<file path="src/rtl/uart_tx_arbiter_pkg.sv">
// Shared UART arbiter package: FSM state encoding and default data width.
package uart_tx_arbiter_pkg;

    localparam int DEFAULT_DATA_BITS = 8;

    typedef logic [1:0] state_t;

    localparam state_t ST_IDLE       = 2'd0;
    localparam state_t ST_WRITE      = 2'd1;
    localparam state_t ST_WAIT_START = 2'd2;
    localparam state_t ST_WAIT_DONE  = 2'd3;

endpackage

</file>
<file path="src/rtl/uart_tx_arbiter_rr_select.sv">
// Round-robin priority search: first requester after Last_Grant, wrapping,
// with Last_Grant itself checked last.
module rr_select #(
    parameter int NUM_REQ = 4
) (
    input  logic [NUM_REQ-1:0]         Req,
    input  logic [$clog2(NUM_REQ)-1:0] Last_Grant,
    output logic [$clog2(NUM_REQ)-1:0] Winner,
    output logic                       Any_Valid
);

    localparam int GW = $clog2(NUM_REQ);

    logic [GW-1:0] idx;

    always_comb begin
        Winner    = '0;
        Any_Valid = 1'b0;
        idx       = Last_Grant;
        for (int i = 0; i < NUM_REQ; i++) begin
            idx = (idx == GW'(NUM_REQ - 1)) ? '0 : idx + GW'(1);
            if (!Any_Valid && Req[idx]) begin
                Any_Valid = 1'b1;
                Winner    = idx;
            end
        end
    end

endmodule

</file>
<file path="src/rtl/uart_tx_arbiter.sv">
// Round-robin arbiter feeding single bytes from NUM_REQ requesters into one
// UART transmitter, with a watchdog on the transmitter starting.
module uart_tx_arbiter
    import uart_tx_arbiter_pkg::*;
#(
    parameter int NUM_REQ       = 4,
    parameter int DATA_BITS     = DEFAULT_DATA_BITS,
    parameter int START_TIMEOUT = 16
) (
    input  logic                           SysClk,
    input  logic                           Rst_n,
    input  logic [NUM_REQ-1:0]             Req,
    input  logic [NUM_REQ*DATA_BITS-1:0]   Req_Data,
    output logic [NUM_REQ-1:0]             Grant,
    input  logic                           Tx_Busy,
    output logic                           Tx_Write,
    output logic [DATA_BITS-1:0]           Tx_Data,
    output logic                           Timeout_Err,
    output logic [$clog2(NUM_REQ)-1:0]     Last_Grant,
    output state_t                         Fsm_State
);

    localparam int GW = $clog2(NUM_REQ);
    localparam int CW = (START_TIMEOUT > 1) ? $clog2(START_TIMEOUT) : 1;

    state_t                state;
    logic [GW-1:0]         win_q;
    logic [GW-1:0]         last_q;
    logic [GW-1:0]         rr_winner;
    logic                  rr_valid;
    logic [CW-1:0]         cnt;
    logic [DATA_BITS-1:0]  data_q;
    logic                  to_q;

    rr_select #(.NUM_REQ(NUM_REQ)) u_rr_select (
        .Req        (Req),
        .Last_Grant (last_q),
        .Winner     (rr_winner),
        .Any_Valid  (rr_valid)
    );

    always_ff @(posedge SysClk or negedge Rst_n) begin
        if (!Rst_n) begin
            state  <= ST_IDLE;
            win_q  <= '0;
            last_q <= GW'(NUM_REQ - 1);
            cnt    <= '0;
            data_q <= '0;
            to_q   <= 1'b0;
        end else begin
            to_q <= 1'b0;
            case (state)
                ST_IDLE: begin
                    if (!Tx_Busy && rr_valid) begin
                        win_q  <= rr_winner;
                        data_q <= Req_Data[rr_winner*DATA_BITS +: DATA_BITS];
                        state  <= ST_WRITE;
                    end
                end
                ST_WRITE: begin
                    last_q <= win_q;
                    cnt    <= '0;
                    state  <= ST_WAIT_START;
                end
                ST_WAIT_START: begin
                    // The pulse is registered so it lands on the first IDLE cycle.
                    if (Tx_Busy) begin
                        state <= ST_WAIT_DONE;
                    end else if (cnt == CW'(START_TIMEOUT - 1)) begin
                        to_q  <= 1'b1;
                        state <= ST_IDLE;
                    end else begin
                        cnt <= cnt + CW'(1);
                    end
                end
                ST_WAIT_DONE: begin
                    if (!Tx_Busy) state <= ST_IDLE;
                end
                default: state <= ST_IDLE;
            endcase
        end
    end

    // Handshake: Tx_Write and the winner's Grant bit are high together for
    // the single WRITE cycle; Tx_Data is stable from selection until the next one.
    always_comb begin
        Grant = '0;
        if (state == ST_WRITE) Grant[win_q] = 1'b1;
    end

    assign Tx_Write    = (state == ST_WRITE);
    assign Tx_Data     = data_q;
    assign Timeout_Err = to_q;
    assign Last_Grant  = last_q;
    assign Fsm_State   = state;

endmodule

</file>
<file path="config.mk">
export PLATFORM = asap7
export DESIGN_NAME = uart_tx_arbiter
export DESIGN_NICKNAME = d
export VERILOG_FILES = /design/src/rtl/uart_tx_arbiter_pkg.sv /design/src/rtl/uart_tx_arbiter_rr_select.sv /design/src/rtl/uart_tx_arbiter.sv
export SDC_FILE = /design/constraint.sdc
export NUM_CORES = 1
export LEC_CHECK = 0
export BUFFER_PORTS_ARGS = -buffer_cell BUFx4_ASAP7_75t_R
export CAP_MARGIN = 5
export CORE_ASPECT_RATIO = 0.9
export CORE_MARGIN = 2.5
export CORE_UTILIZATION = 30
export CORNER = BC
export DETAILED_ROUTE_END_ITERATION = 12
export PLACE_DENSITY = 0.52
export SYNTH_ARGS = -nofsm -noshare
export SYNTH_HDL_FRONTEND = slang
export SYNTH_SLANG_ARGS = --single-unit
</file>
<file path="constraint.sdc">
# times in ps, capacitances in fF
create_clock -name SysClk -period 210 [get_ports SysClk]
set_input_delay 21 -clock SysClk [delete_from_list [all_inputs] [get_ports SysClk]]
set_output_delay 21 -clock SysClk [all_outputs]
set_load 5 [all_outputs]
</file>
==> results of run 1 <==
## final cells by class
class                           count  area (µm²)  area share
Tie cell                           19       0.831      0.0302
Inverter                           25        1.17      0.0424
Multi-Input combinational cell     94        9.75       0.354
Sequential cell                    19        7.20       0.262
Timing Repair Buffer               66        6.60       0.240
Clock buffer                        4       0.452      0.0164
Tap cell                           52        1.52      0.0551
## flip-flops by register name, summed over array words and instances, names as in the netlist
name	cells
cnt	4
Timeout_Err	1
Last_Grant	2
Tx_Data	8
win_q	2
Fsm_State	2
## worst max-delay path: cells and delay by family, from the launching register on
| family | cells | cell delay (ps) |
|---|---|---|
| flip-flops | 1 | 56 |
| buffers and inverters | 3 | 50 |
| AND/OR/NAND/NOR | 2 | 37 |
## path summary, 6_finish.rpt
path	from	end	cells past startpoint
setup reg to reg	Fsm_State[1]	Tx_Data[2]	6
hold / removal	Tx_Busy	Fsm_State[0]	2
max in group asynchronous	Rst_n	Tx_Data[1]	4
min in group asynchronous	Rst_n	Tx_Data[6]	3
hold reg to reg	Tx_Data[7]	Tx_Data[7]	2
setup / recovery	Fsm_State[1]	Grant[0]	5
## power groups by stage
stage                     combinational (mW)  clock [mW]  sequential (mW)
final                                  0.602      0.0965            0.255
after global routing                   0.631       0.103            0.259
after CTS                              0.601      0.0987            0.258
after detailed placement               0.591           0            0.265
after global placement                 0.589           0            0.263
after floorplan                        0.421           0            0.260
## metal layers
metal  share of wire  GRT usage  vias to the layer above  routed length (µm)
M2              0.33     0.0709                      844                 183
M1                 -          -                      635                   -
M3              0.44     0.0771                      104                 241
M6                 0          0                        0                   0
M5              0.15     0.0305                        2                  81
M4             0.085     0.0205                       52                  47
M7                 0          0                        -                   0
## cells by family after synthesis
| group | count (synthesis) | share of synthesized area |
|---|---|---|
| xor+xnor | 1 | 0.00873 |
| other cells | 1 | 0.00238 |
| simple gates | 51 | 0.254 |
| buf+inv | 27 | 0.0746 |
| flops | 19 | 0.392 |
| compound gates | 42 | 0.268 |
## Yosys cell counts (2+ instances only)
cell type,count,share of area
AND2x2_ASAP7_75t_R,18,0.086
AND2x4_ASAP7_75t_R,2,0.016
AND3x1_ASAP7_75t_R,3,0.014
AO21x1_ASAP7_75t_R,13,0.062
AO221x1_ASAP7_75t_R,5,0.040
AO221x2_ASAP7_75t_R,3,0.026
AOI221x1_ASAP7_75t_R,2,0.022
DFFASRHQNx1_ASAP7_75t_R,19,0.39
INVx1_ASAP7_75t_R,21,0.050
INVx2_ASAP7_75t_R,4,0.013
NAND2x1_ASAP7_75t_R,2,0.0095
NOR2x1_ASAP7_75t_R,9,0.043
OA21x2_ASAP7_75t_R,13,0.072
OAI21x1_ASAP7_75t_R,3,0.019
OR2x2_ASAP7_75t_R,3,0.014
OR3x1_ASAP7_75t_R,9,0.043
OR4x1_ASAP7_75t_R,2,0.011
## timing repair
| item | CTS | global route |
|---|---|---|
| gates resized for setup | 0 | 1 |
| endpoints found under the setup margin | 1 | 1 |
| endpoints found under the hold margin | 19 | 0 |
| hold buffers | 3 | 0 |
| setup buffers | 1 | 1 |
==> impl_metrics.yaml, run 1 <==
finish:
  mostFrequentLayoutCell: "BUFx4_ASAP7_75t_R"
  final-instance-count-excl-fill: 279
  diodes: 0
  post_route_cells_drive_above_1_share: 0.520
  layout.cells.most_common_list: "56 x BUFx4_ASAP7_75t_R, 20 x INVx1_ASAP7_75t_R, 19 x DFFASRHQNx1_ASAP7_75t_R, 19 x TIEHIx1_ASAP7_75t_R, 18 x AND2x2_ASAP7_75t_R"
  stdcell_area_um2: 27.5
  utilization: 0.478
  n_fill_cell: 339
  nNetsFinal: 267
  synthToLayoutAreaGrowth_pct: 49.8
floorplan:
  start_util: 0.319
  core_outline_area_um2: 57.6
  floorplan.die.width_um: 13.2
  die-area_um2: 165
  die_h_um: 12.4
  io_pins: 57
  rows: 26
clocking:
  tritoncts: "built"
  cts.clk_slew.worst_paths_ps: 25
  htreeDepth: 1
  clk-insertion-delay-late_ps: 35
  numClockSinks: 19
  cts_buffers: 3
  clock_root_buffer: "BUFx2_ASAP7_75t_R"
  cts-root-to-sink-buffers: 2
sta:
  final_hold_viol_count: 0
  final_period_minus_worst_setup_slack_ps: 200
  relative_slew_margins: 0.870
  grt_setup_unrepaired: "false"
  setup_failing_eps_final: 0
  fin_worst_hold_slack_ps: 6.90
  max_slew.worst_pin.slew_ps: 41.7
  layout_worst_path_cycle_share: 0.953
  fmax_mhz: 5000
  fin_skew_ps: 3.00
  timing.setup.tns_ps: 0
  drv_slew: 0
  postLayoutSetupSlackWorst_ps: 9.97
routing:
  routed_wl_um: 554
  detail_route.iter0.violations: 40
  detail-route-antenna-nets: 0
  detailedRoute.firstPassIterationCount: 4
  routed_via_density: 5.87
  dr_total_vias: 1637
  wl_per_cell_um: 1.99
  drc_errors: 0
worst_setup_path:
  timing_worst_setup_path_type: "flop to primary output"
  critical_path.max_stage_delay_ps: 56
  worstPathCellList: "BUFx3 > INVx2 > OR3x1 > NOR2x1 > BUFx4"
  worst_ep_required_time_ps: 189
  arrival_time_of_data_at_the_critical_path_endpoint_ps: 179
  cp_slowest_cell: "DFFASRHQNx1_ASAP7_75t_R"
  cp-start-kind: "flop"
  worst-path-max-fanout: 6
  endpoint_kind: "primary output"
  r2r_setup_slack_ps: 18
global_routing:
  grt_pass1_vias: 1642
  grt_start_max_net_pins: 16
  first_pass_grt_wire_length_um: 832
  grt.total_usage: 0.0403
  overflow: 0
placed_design:
  place.port_buffers: 56
  placedCellCount: 270
  placedInstanceArea_um2: 26.7
  finalWeightedCongestion: 0.536
  placement.setup.worst_slack_ps: 25.9
  post_detailed_placement_half_perimeter_wirelength_um: 474
power:
  share_comb_of_total_power: 0.632
  ir_drop_uv: 6040
  cell_internal_pwr_mw: 0.567
  seqPwrFrac: 0.267
  power_spent_charging_and_discharging_nets_mw: 0.387
  power_leakage_nw: 15.0
  powerDensity_mw_per_mm2: 34700
  sw_frac_of_total: 0.406
  clock_power_share: 0.101
  finalPower_mw: 0.954
synth:
  synthCells: 141
  seq_area_frac_synth: 0.392
  yosys_most_used_dff: "DFFASRHQNx1_ASAP7_75t_R"
  postSynthRegisterBits: 19
  postSynthAreaPerCell_um2: 0.130
  ys_async_sr_fraction: 1.00
  post_synth_num_cell_types: 27
  yosysWarnings: 1
  synthesis.area_um2: 18.4
run_status:
  run_status: "complete, no violations"
worst_hold_path:
  worst_hold_path_type: "input pin to flop"
run:
  max_cap_violations: 0
(Power assumes the default switching activity.)
==> inputs of run 2 (changes only) <==
Settings changed: PLACE_DENSITY 0.52 to 0.5, SYNTH_HIERARCHICAL from default to 1, SYNTH_MINIMUM_KEEP_SIZE from default to 0.
==> impl_metrics.yaml, run 2 <==
routing:
  m3_wirelength_from_detailed_routing_um: 259
  m4RoutedLength_um: 66
  detailedRoute.firstPassIterationCount: 3
  drc_errors: 0
  dr_total_vias: 1657
  detail_route.iter0.violations: 36
  detail-route-antenna-nets: 0
  detail_route.wirelength.m2_um: 203
  routed_wl_um: 594
  wl_per_cell_um: 2.04
  routed_via_density: 5.69
synth:
  seq_area_frac_synth: 0.307
  postSynthRegisterBits: 19
  post_synth_num_cell_types: 33
  yosys_most_used_dff: "DFFASRHQNx1_ASAP7_75t_R"
  postSynthAreaPerCell_um2: 0.153
  synthesis.area_um2: 23.5
  ys_async_sr_fraction: 1.00
  synth.top_cells.by_area: "DFFASRHQNx1_ASAP7_75t_R 31%, AO211x2_ASAP7_75t_R 16%, AO31x2_ASAP7_75t_R 8.0%, OA31x2_ASAP7_75t_R 7.5%, AND2x2_ASAP7_75t_R 6.3%"
  leading_cell_types_by_count_after_synthesis: "23 x INVx1_ASAP7_75t_R, 19 x DFFASRHQNx1_ASAP7_75t_R, 17 x AND2x2_ASAP7_75t_R"
  yosysWarnings: 33
  synth_top_cell_area_share: 0.307
  most_common_cell_in_the_netlist: "INVx1_ASAP7_75t_R"
  cell_type_with_the_highest_aggregate_area_in_the_netlist: "DFFASRHQNx1_ASAP7_75t_R"
  synthCells: 153
finish:
  largest_reg_flops: 8
  multi_input_area_um2: 13.6
  nNetsFinal: 271
  n_fill_cell: 386
  post_route_cells_drive_above_1_share: 0.610
  layout.cells.most_common_list: "56 x BUFx4_ASAP7_75t_R, 21 x INVx1_ASAP7_75t_R, 19 x DFFASRHQNx1_ASAP7_75t_R, 19 x TIEHIx1_ASAP7_75t_R, 17 x AND2x2_ASAP7_75t_R"
  mostFrequentLayoutCell: "BUFx4_ASAP7_75t_R"
  final-instance-count-excl-fill: 291
  synthToLayoutAreaGrowth_pct: 35.7
  utilization: 0.426
  final-seq-area_um2: 7.20
  diodes: 0
floorplan:
  floorplan.die.width_um: 14.3
  core_outline_area_um2: 74.8
  die-area_um2: 192
  start_util: 0.314
  die_h_um: 13.4
  io_pins: 57
  rows: 30
sta:
  fin_skew_ps: 2.64
  relative_slew_margins: 0.785
  postLayoutSetupSlackWorst_ps: 8.67
  grt_setup_unrepaired: "false"
  final_period_minus_worst_setup_slack_ps: 201
  setup_failing_eps_final: 0
  fmax_mhz: 4970
  timing.setup.tns_ps: 0
  final_hold_viol_count: 0
  layout_worst_path_cycle_share: 0.959
  max_slew.worst_pin.slew_ps: 68.9
  drv_slew: 0
clocking:
  cts.clk_slew.worst_paths_ps: 26
  numClockSinks: 19
  clk-insertion-delay-late_ps: 35
  tritoncts: "built"
  cts_buffers: 3
  post_cts.resized_instances: 0
  htreeDepth: 1
  clock_root_buffer: "BUFx2_ASAP7_75t_R"
  cts-root-to-sink-buffers: 2
worst_setup_path:
  cp-start-kind: "flop"
  worst_ep_required_time_ps: 243
  timing_worst_setup_path_type: "flop to flop"
  endpoint_kind: "flop"
  worst-path-max-fanout: 10
  arrival_time_of_data_at_the_critical_path_endpoint_ps: 234
global_routing:
  overflow: 0
  grt_start_max_net_pins: 17
  grt_pass1_vias: 1626
  grt.total_usage: 0.0373
  first_pass_grt_wire_length_um: 896
power:
  powerDensity_mw_per_mm2: 33300
  ir_drop_uv: 5220
  finalPower_mw: 1.06
  power_leakage_nw: 15.4
placed_design:
  placement.setup.worst_slack_ps: 12.4
  place.port_buffers: 56
  finalWeightedCongestion: 0.560
  post_detailed_placement_half_perimeter_wirelength_um: 489
  placedCellCount: 282
run:
  max_cap_violations: 0
worst_hold_path:
  worst_hold_path_type: "input pin to asynchronous set/reset pin"
run_status:
  run_status: "complete, no violations"
## run 2: cell count changes in the layout (fill, tap and decap cells not counted), sizes merged, moves of 3 or more
cell / delta
AO31: +8
AO21: -10
OA31: +8
OR4: +4
AO22: +4
INV: +4
AO211: +16
OR3: -3
NOR2: -6
AO221: -7
OA21: -8
## run 2: routing by layer
layer / track usage / vias to the layer above
M7: 0 / -
M4: 0.0233 / 48
M3: 0.0683 / 80
M5: 0.0253 / 2
M2: 0.0678 / 854
M1: - / 673
M6: 0 / 0
## run 2: final timing paths
| check | from | end | slack [ps] | depth (start not counted) |
|---|---|---|---|---|
| worst max-delay path | Last_Grant[0] | Tx_Data[7] | 9 | 9 |
| worst min-delay path | Rst_n | Tx_Data[7] | 7 | 3 |
| worst max register to register | Last_Grant[0] | Tx_Data[7] | 9 | 9 |
| worst min register to register | cnt[3] | cnt[3] | 53 | 2 |
| max in group asynchronous | Rst_n | Tx_Data[0] | 165 | 4 |
| min in group SysClk | Tx_Busy | Fsm_State[0] | 17 | 2 |
## run 2: cells by family after synthesis
| kind of cell | after synthesis | share of synthesized area |
|---|---|---|
| buffers and inverters | 39 | 0.112 |
| AND/OR/NAND/NOR | 43 | 0.171 |
| other | 1 | 0.00186 |
| flip-flops | 19 | 0.307 |
| AO/OA/AOI/OAI | 51 | 0.408 |
## run 2: repair_timing
item / in CTS / in global routing
setup buffers: 2 / 0
endpoints found under the setup margin: 1 / 0
hold buffers: 3 / 0
endpoints found under the hold margin: 19 / 0
## run 2: final cells by class
| type | instances | share of cell area |
|---|---|---|
| Tie cell | 19 | 0.0261 |
| Sequential cell | 19 | 0.226 |
| Tap cell | 60 | 0.0550 |
| Multi-Input combinational cell | 94 | 0.427 |
| Clock buffer | 4 | 0.0142 |
| Timing Repair Buffer | 66 | 0.206 |
| Inverter | 29 | 0.0458 |
## run 2: report_power, final
part	leakage [nW]	internal [mW]	switching, mW
logic	12.8	0.347	0.354
registers	2.19	0.216	0.0451
clock network	0.359	0.0517	0.0460
## run 2: through the flow
| stage | area (µm²) | hold WS (ps) |
|---|---|---|
| 2_1_floorplan | 24.5 | -4.79 |
| 3_3_place_gp | 31.0 | 29.3 |
| 3_5_place_dp | 31.0 | 29.5 |
| 4_1_cts | 31.8 | 6.32 |
| 5_1_grt | 31.8 | 5.81 |
| 6_report | 31.8 | 6.73 |
## run 2: worst max-delay path, cell delays in order (launching register included)
cell	delay (ps)
DFFASRHQNx1_ASAP7_75t_R	46
INVx2_ASAP7_75t_R	12
INVx2_ASAP7_75t_R	7
AO22x1_ASAP7_75t_R	18
AO32x1_ASAP7_75t_R	22
AO21x2_ASAP7_75t_R	25
BUFx3_ASAP7_75t_R	21
AND2x2_ASAP7_75t_R	18
AO211x2_ASAP7_75t_R	18
AO31x2_ASAP7_75t_R	14
==> inputs of run 3 (changes only) <==
Clock period 210 ps to 244 ps, I/O delays scaled along.
==> impl_metrics.yaml, run 3 (synthesis results as in run 2) <==
clocking:
  cts_buffers: 3
  numClockSinks: 19
  clk-insertion-delay-late_ps: 35
  htreeDepth: 1
  post_cts_setup_inserts: 0
  clock_root_buffer: "BUFx2_ASAP7_75t_R"
  cts-root-to-sink-buffers: 2
  tritoncts: "built"
  cts.clk_slew.worst_paths_ps: 26
  post_cts.resized_instances: 0
  number_of_buffers_inserted_by_hold_repair_at_cts: 1
finish:
  utilization: 0.414
  synthToLayoutAreaGrowth_pct: 31.9
  largest_reg_flops: 8
  nNetsFinal: 263
  post_route_cells_drive_above_1_share: 0.587
  final-instance-count-excl-fill: 283
  mostFrequentLayoutCell: "BUFx4_ASAP7_75t_R"
  diodes: 0
  layout.cells.most_common_list: "56 x BUFx4_ASAP7_75t_R, 23 x INVx1_ASAP7_75t_R, 19 x DFFASRHQNx1_ASAP7_75t_R, 19 x TIEHIx1_ASAP7_75t_R, 17 x AND2x2_ASAP7_75t_R"
worst_setup_path:
  endpoint_kind: "primary output"
  critical_path.top_delay_family: "flip-flops"
  worst_ep_required_time_ps: 220
  worst-path-max-fanout: 11
  timing_worst_setup_path_type: "flop to primary output"
  worstPathCellList: "INVx2 > OR3x1 > NOR2x1 > BUFx4"
  cp_slowest_cell: "DFFASRHQNx1_ASAP7_75t_R"
  cp-start-kind: "flop"
  arrival_time_of_data_at_the_critical_path_endpoint_ps: 198
  critical_path.max_stage_delay_ps: 78
  cp_num_buf_inv: 2
run:
  max_cap_violations: 0
sta:
  timing.setup.tns_ps: 0
  grt_setup_unrepaired: "false"
  max_slew.worst_pin.slew_ps: 93.2
  final_period_minus_worst_setup_slack_ps: 222
  setup_failing_eps_final: 0
  fin_skew_ps: 3.38
  final_hold_viol_count: 0
  drv_slew: 0
  postLayoutSetupSlackWorst_ps: 21.8
  relative_slew_margins: 0.709
  fmax_mhz: 4500
  layout_worst_path_cycle_share: 0.911
routing:
  m4RoutedLength_um: 63
  m3_wirelength_from_detailed_routing_um: 245
  routed_wl_um: 577
  dr_total_vias: 1647
  wl_per_cell_um: 2.04
  detail_route.wirelength.m2_um: 208
  routed_via_density: 5.82
  detail_route.iter0.violations: 23
  detailedRoute.firstPassIterationCount: 2
  detail-route-antenna-nets: 0
  drc_errors: 0
floorplan:
  die-area_um2: 192
  floorplan.die.width_um: 14.3
  rows: 30
  start_util: 0.314
  die_h_um: 13.4
  core_outline_area_um2: 74.8
  io_pins: 57
placed_design:
  placedCellCount: 278
  finalWeightedCongestion: 0.544
  placement.setup.worst_slack_ps: 36.0
  post_detailed_placement_half_perimeter_wirelength_um: 476
  place.port_buffers: 56
worst_hold_path:
  worst_hold_path_type: "input pin to asynchronous set/reset pin"
global_routing:
  grt.total_usage: 0.0362
  overflow: 0
  grt_pass1_vias: 1642
  first_pass_grt_wire_length_um: 886
  grt_start_max_net_pins: 20
power:
  ir_drop_uv: 5010
  power_leakage_nw: 14.6
  powerDensity_mw_per_mm2: 27900
run_status:
  run_status: "complete, no violations"
run 3: report_power, final:
part	leakage (nW)	switching, mW	total (mW)	internal (mW)
Sequential	2.19	0.0508	0.236	0.186
Clock	0.196	0.0414	0.0610	0.0195
Combinational	12.2	0.285	0.565	0.281
run 3: metal layers:
metal / up-vias / part of all wire / global-route usage
M3: 96 / 0.42 / 0.0631
M2: 844 / 0.36 / 0.0722
M4: 50 / 0.11 / 0.0208
M5: 0 / 0.10 / 0.0229
M1: 657 / - / -
M7: - / 0 / 0
M6: 0 / 0 / 0
run 3: cell type report:
cell class	instances	area (µm²)
clock buffers	3	0.219
clock inverters	1	0.0875
fillers	387	43.8
inverters	29	1.40
multi-input cells	94	13.6
flip-flops and latches	19	7.20
well taps	60	1.75
tie cells	19	0.831
repair buffers	58	5.88
run 3: worst register-to-register path, stage delays in order, from the launching register on:
cell and delay (ps):
DFFASRHQNx1_ASAP7_75t_R 42, INVx1_ASAP7_75t_R 16, INVx2_ASAP7_75t_R 9, AO22x1_ASAP7_75t_R 19, AO32x1_ASAP7_75t_R 21, AO21x2_ASAP7_75t_R 24, BUFx3_ASAP7_75t_R 24, AND2x2_ASAP7_75t_R 23
AO211x2_ASAP7_75t_R 18, AO31x2_ASAP7_75t_R 15
run 3: final timing paths:
kind	start	to	slack, ps	cells past startpoint
min in group SysClk	Tx_Busy	Fsm_State[0]	19	2
max reg2reg	Last_Grant[0]	Tx_Data[5]	29	9
max	Fsm_State[1]	Grant[0]	22	4
min reg2reg	cnt[3]	cnt[3]	54	2
min	Rst_n	Tx_Data[5]	0.5	2
max in group asynchronous	Rst_n	Last_Grant[1]	213	2
run 3: through the flow:
stage | hold slack (ps) | area [µm²] | total power [mW]
2_1_floorplan | -1.39 | 24.2 | 0.713
3_3_place_gp | 33.0 | 30.6 | 0.812
3_5_place_dp | 32.2 | 30.6 | 0.812
4_1_cts | 1.27 | 31.0 | 0.873
5_1_grt | 0.496 | 31.0 | 0.900
6_report | 0.542 | 31.0 | 0.863
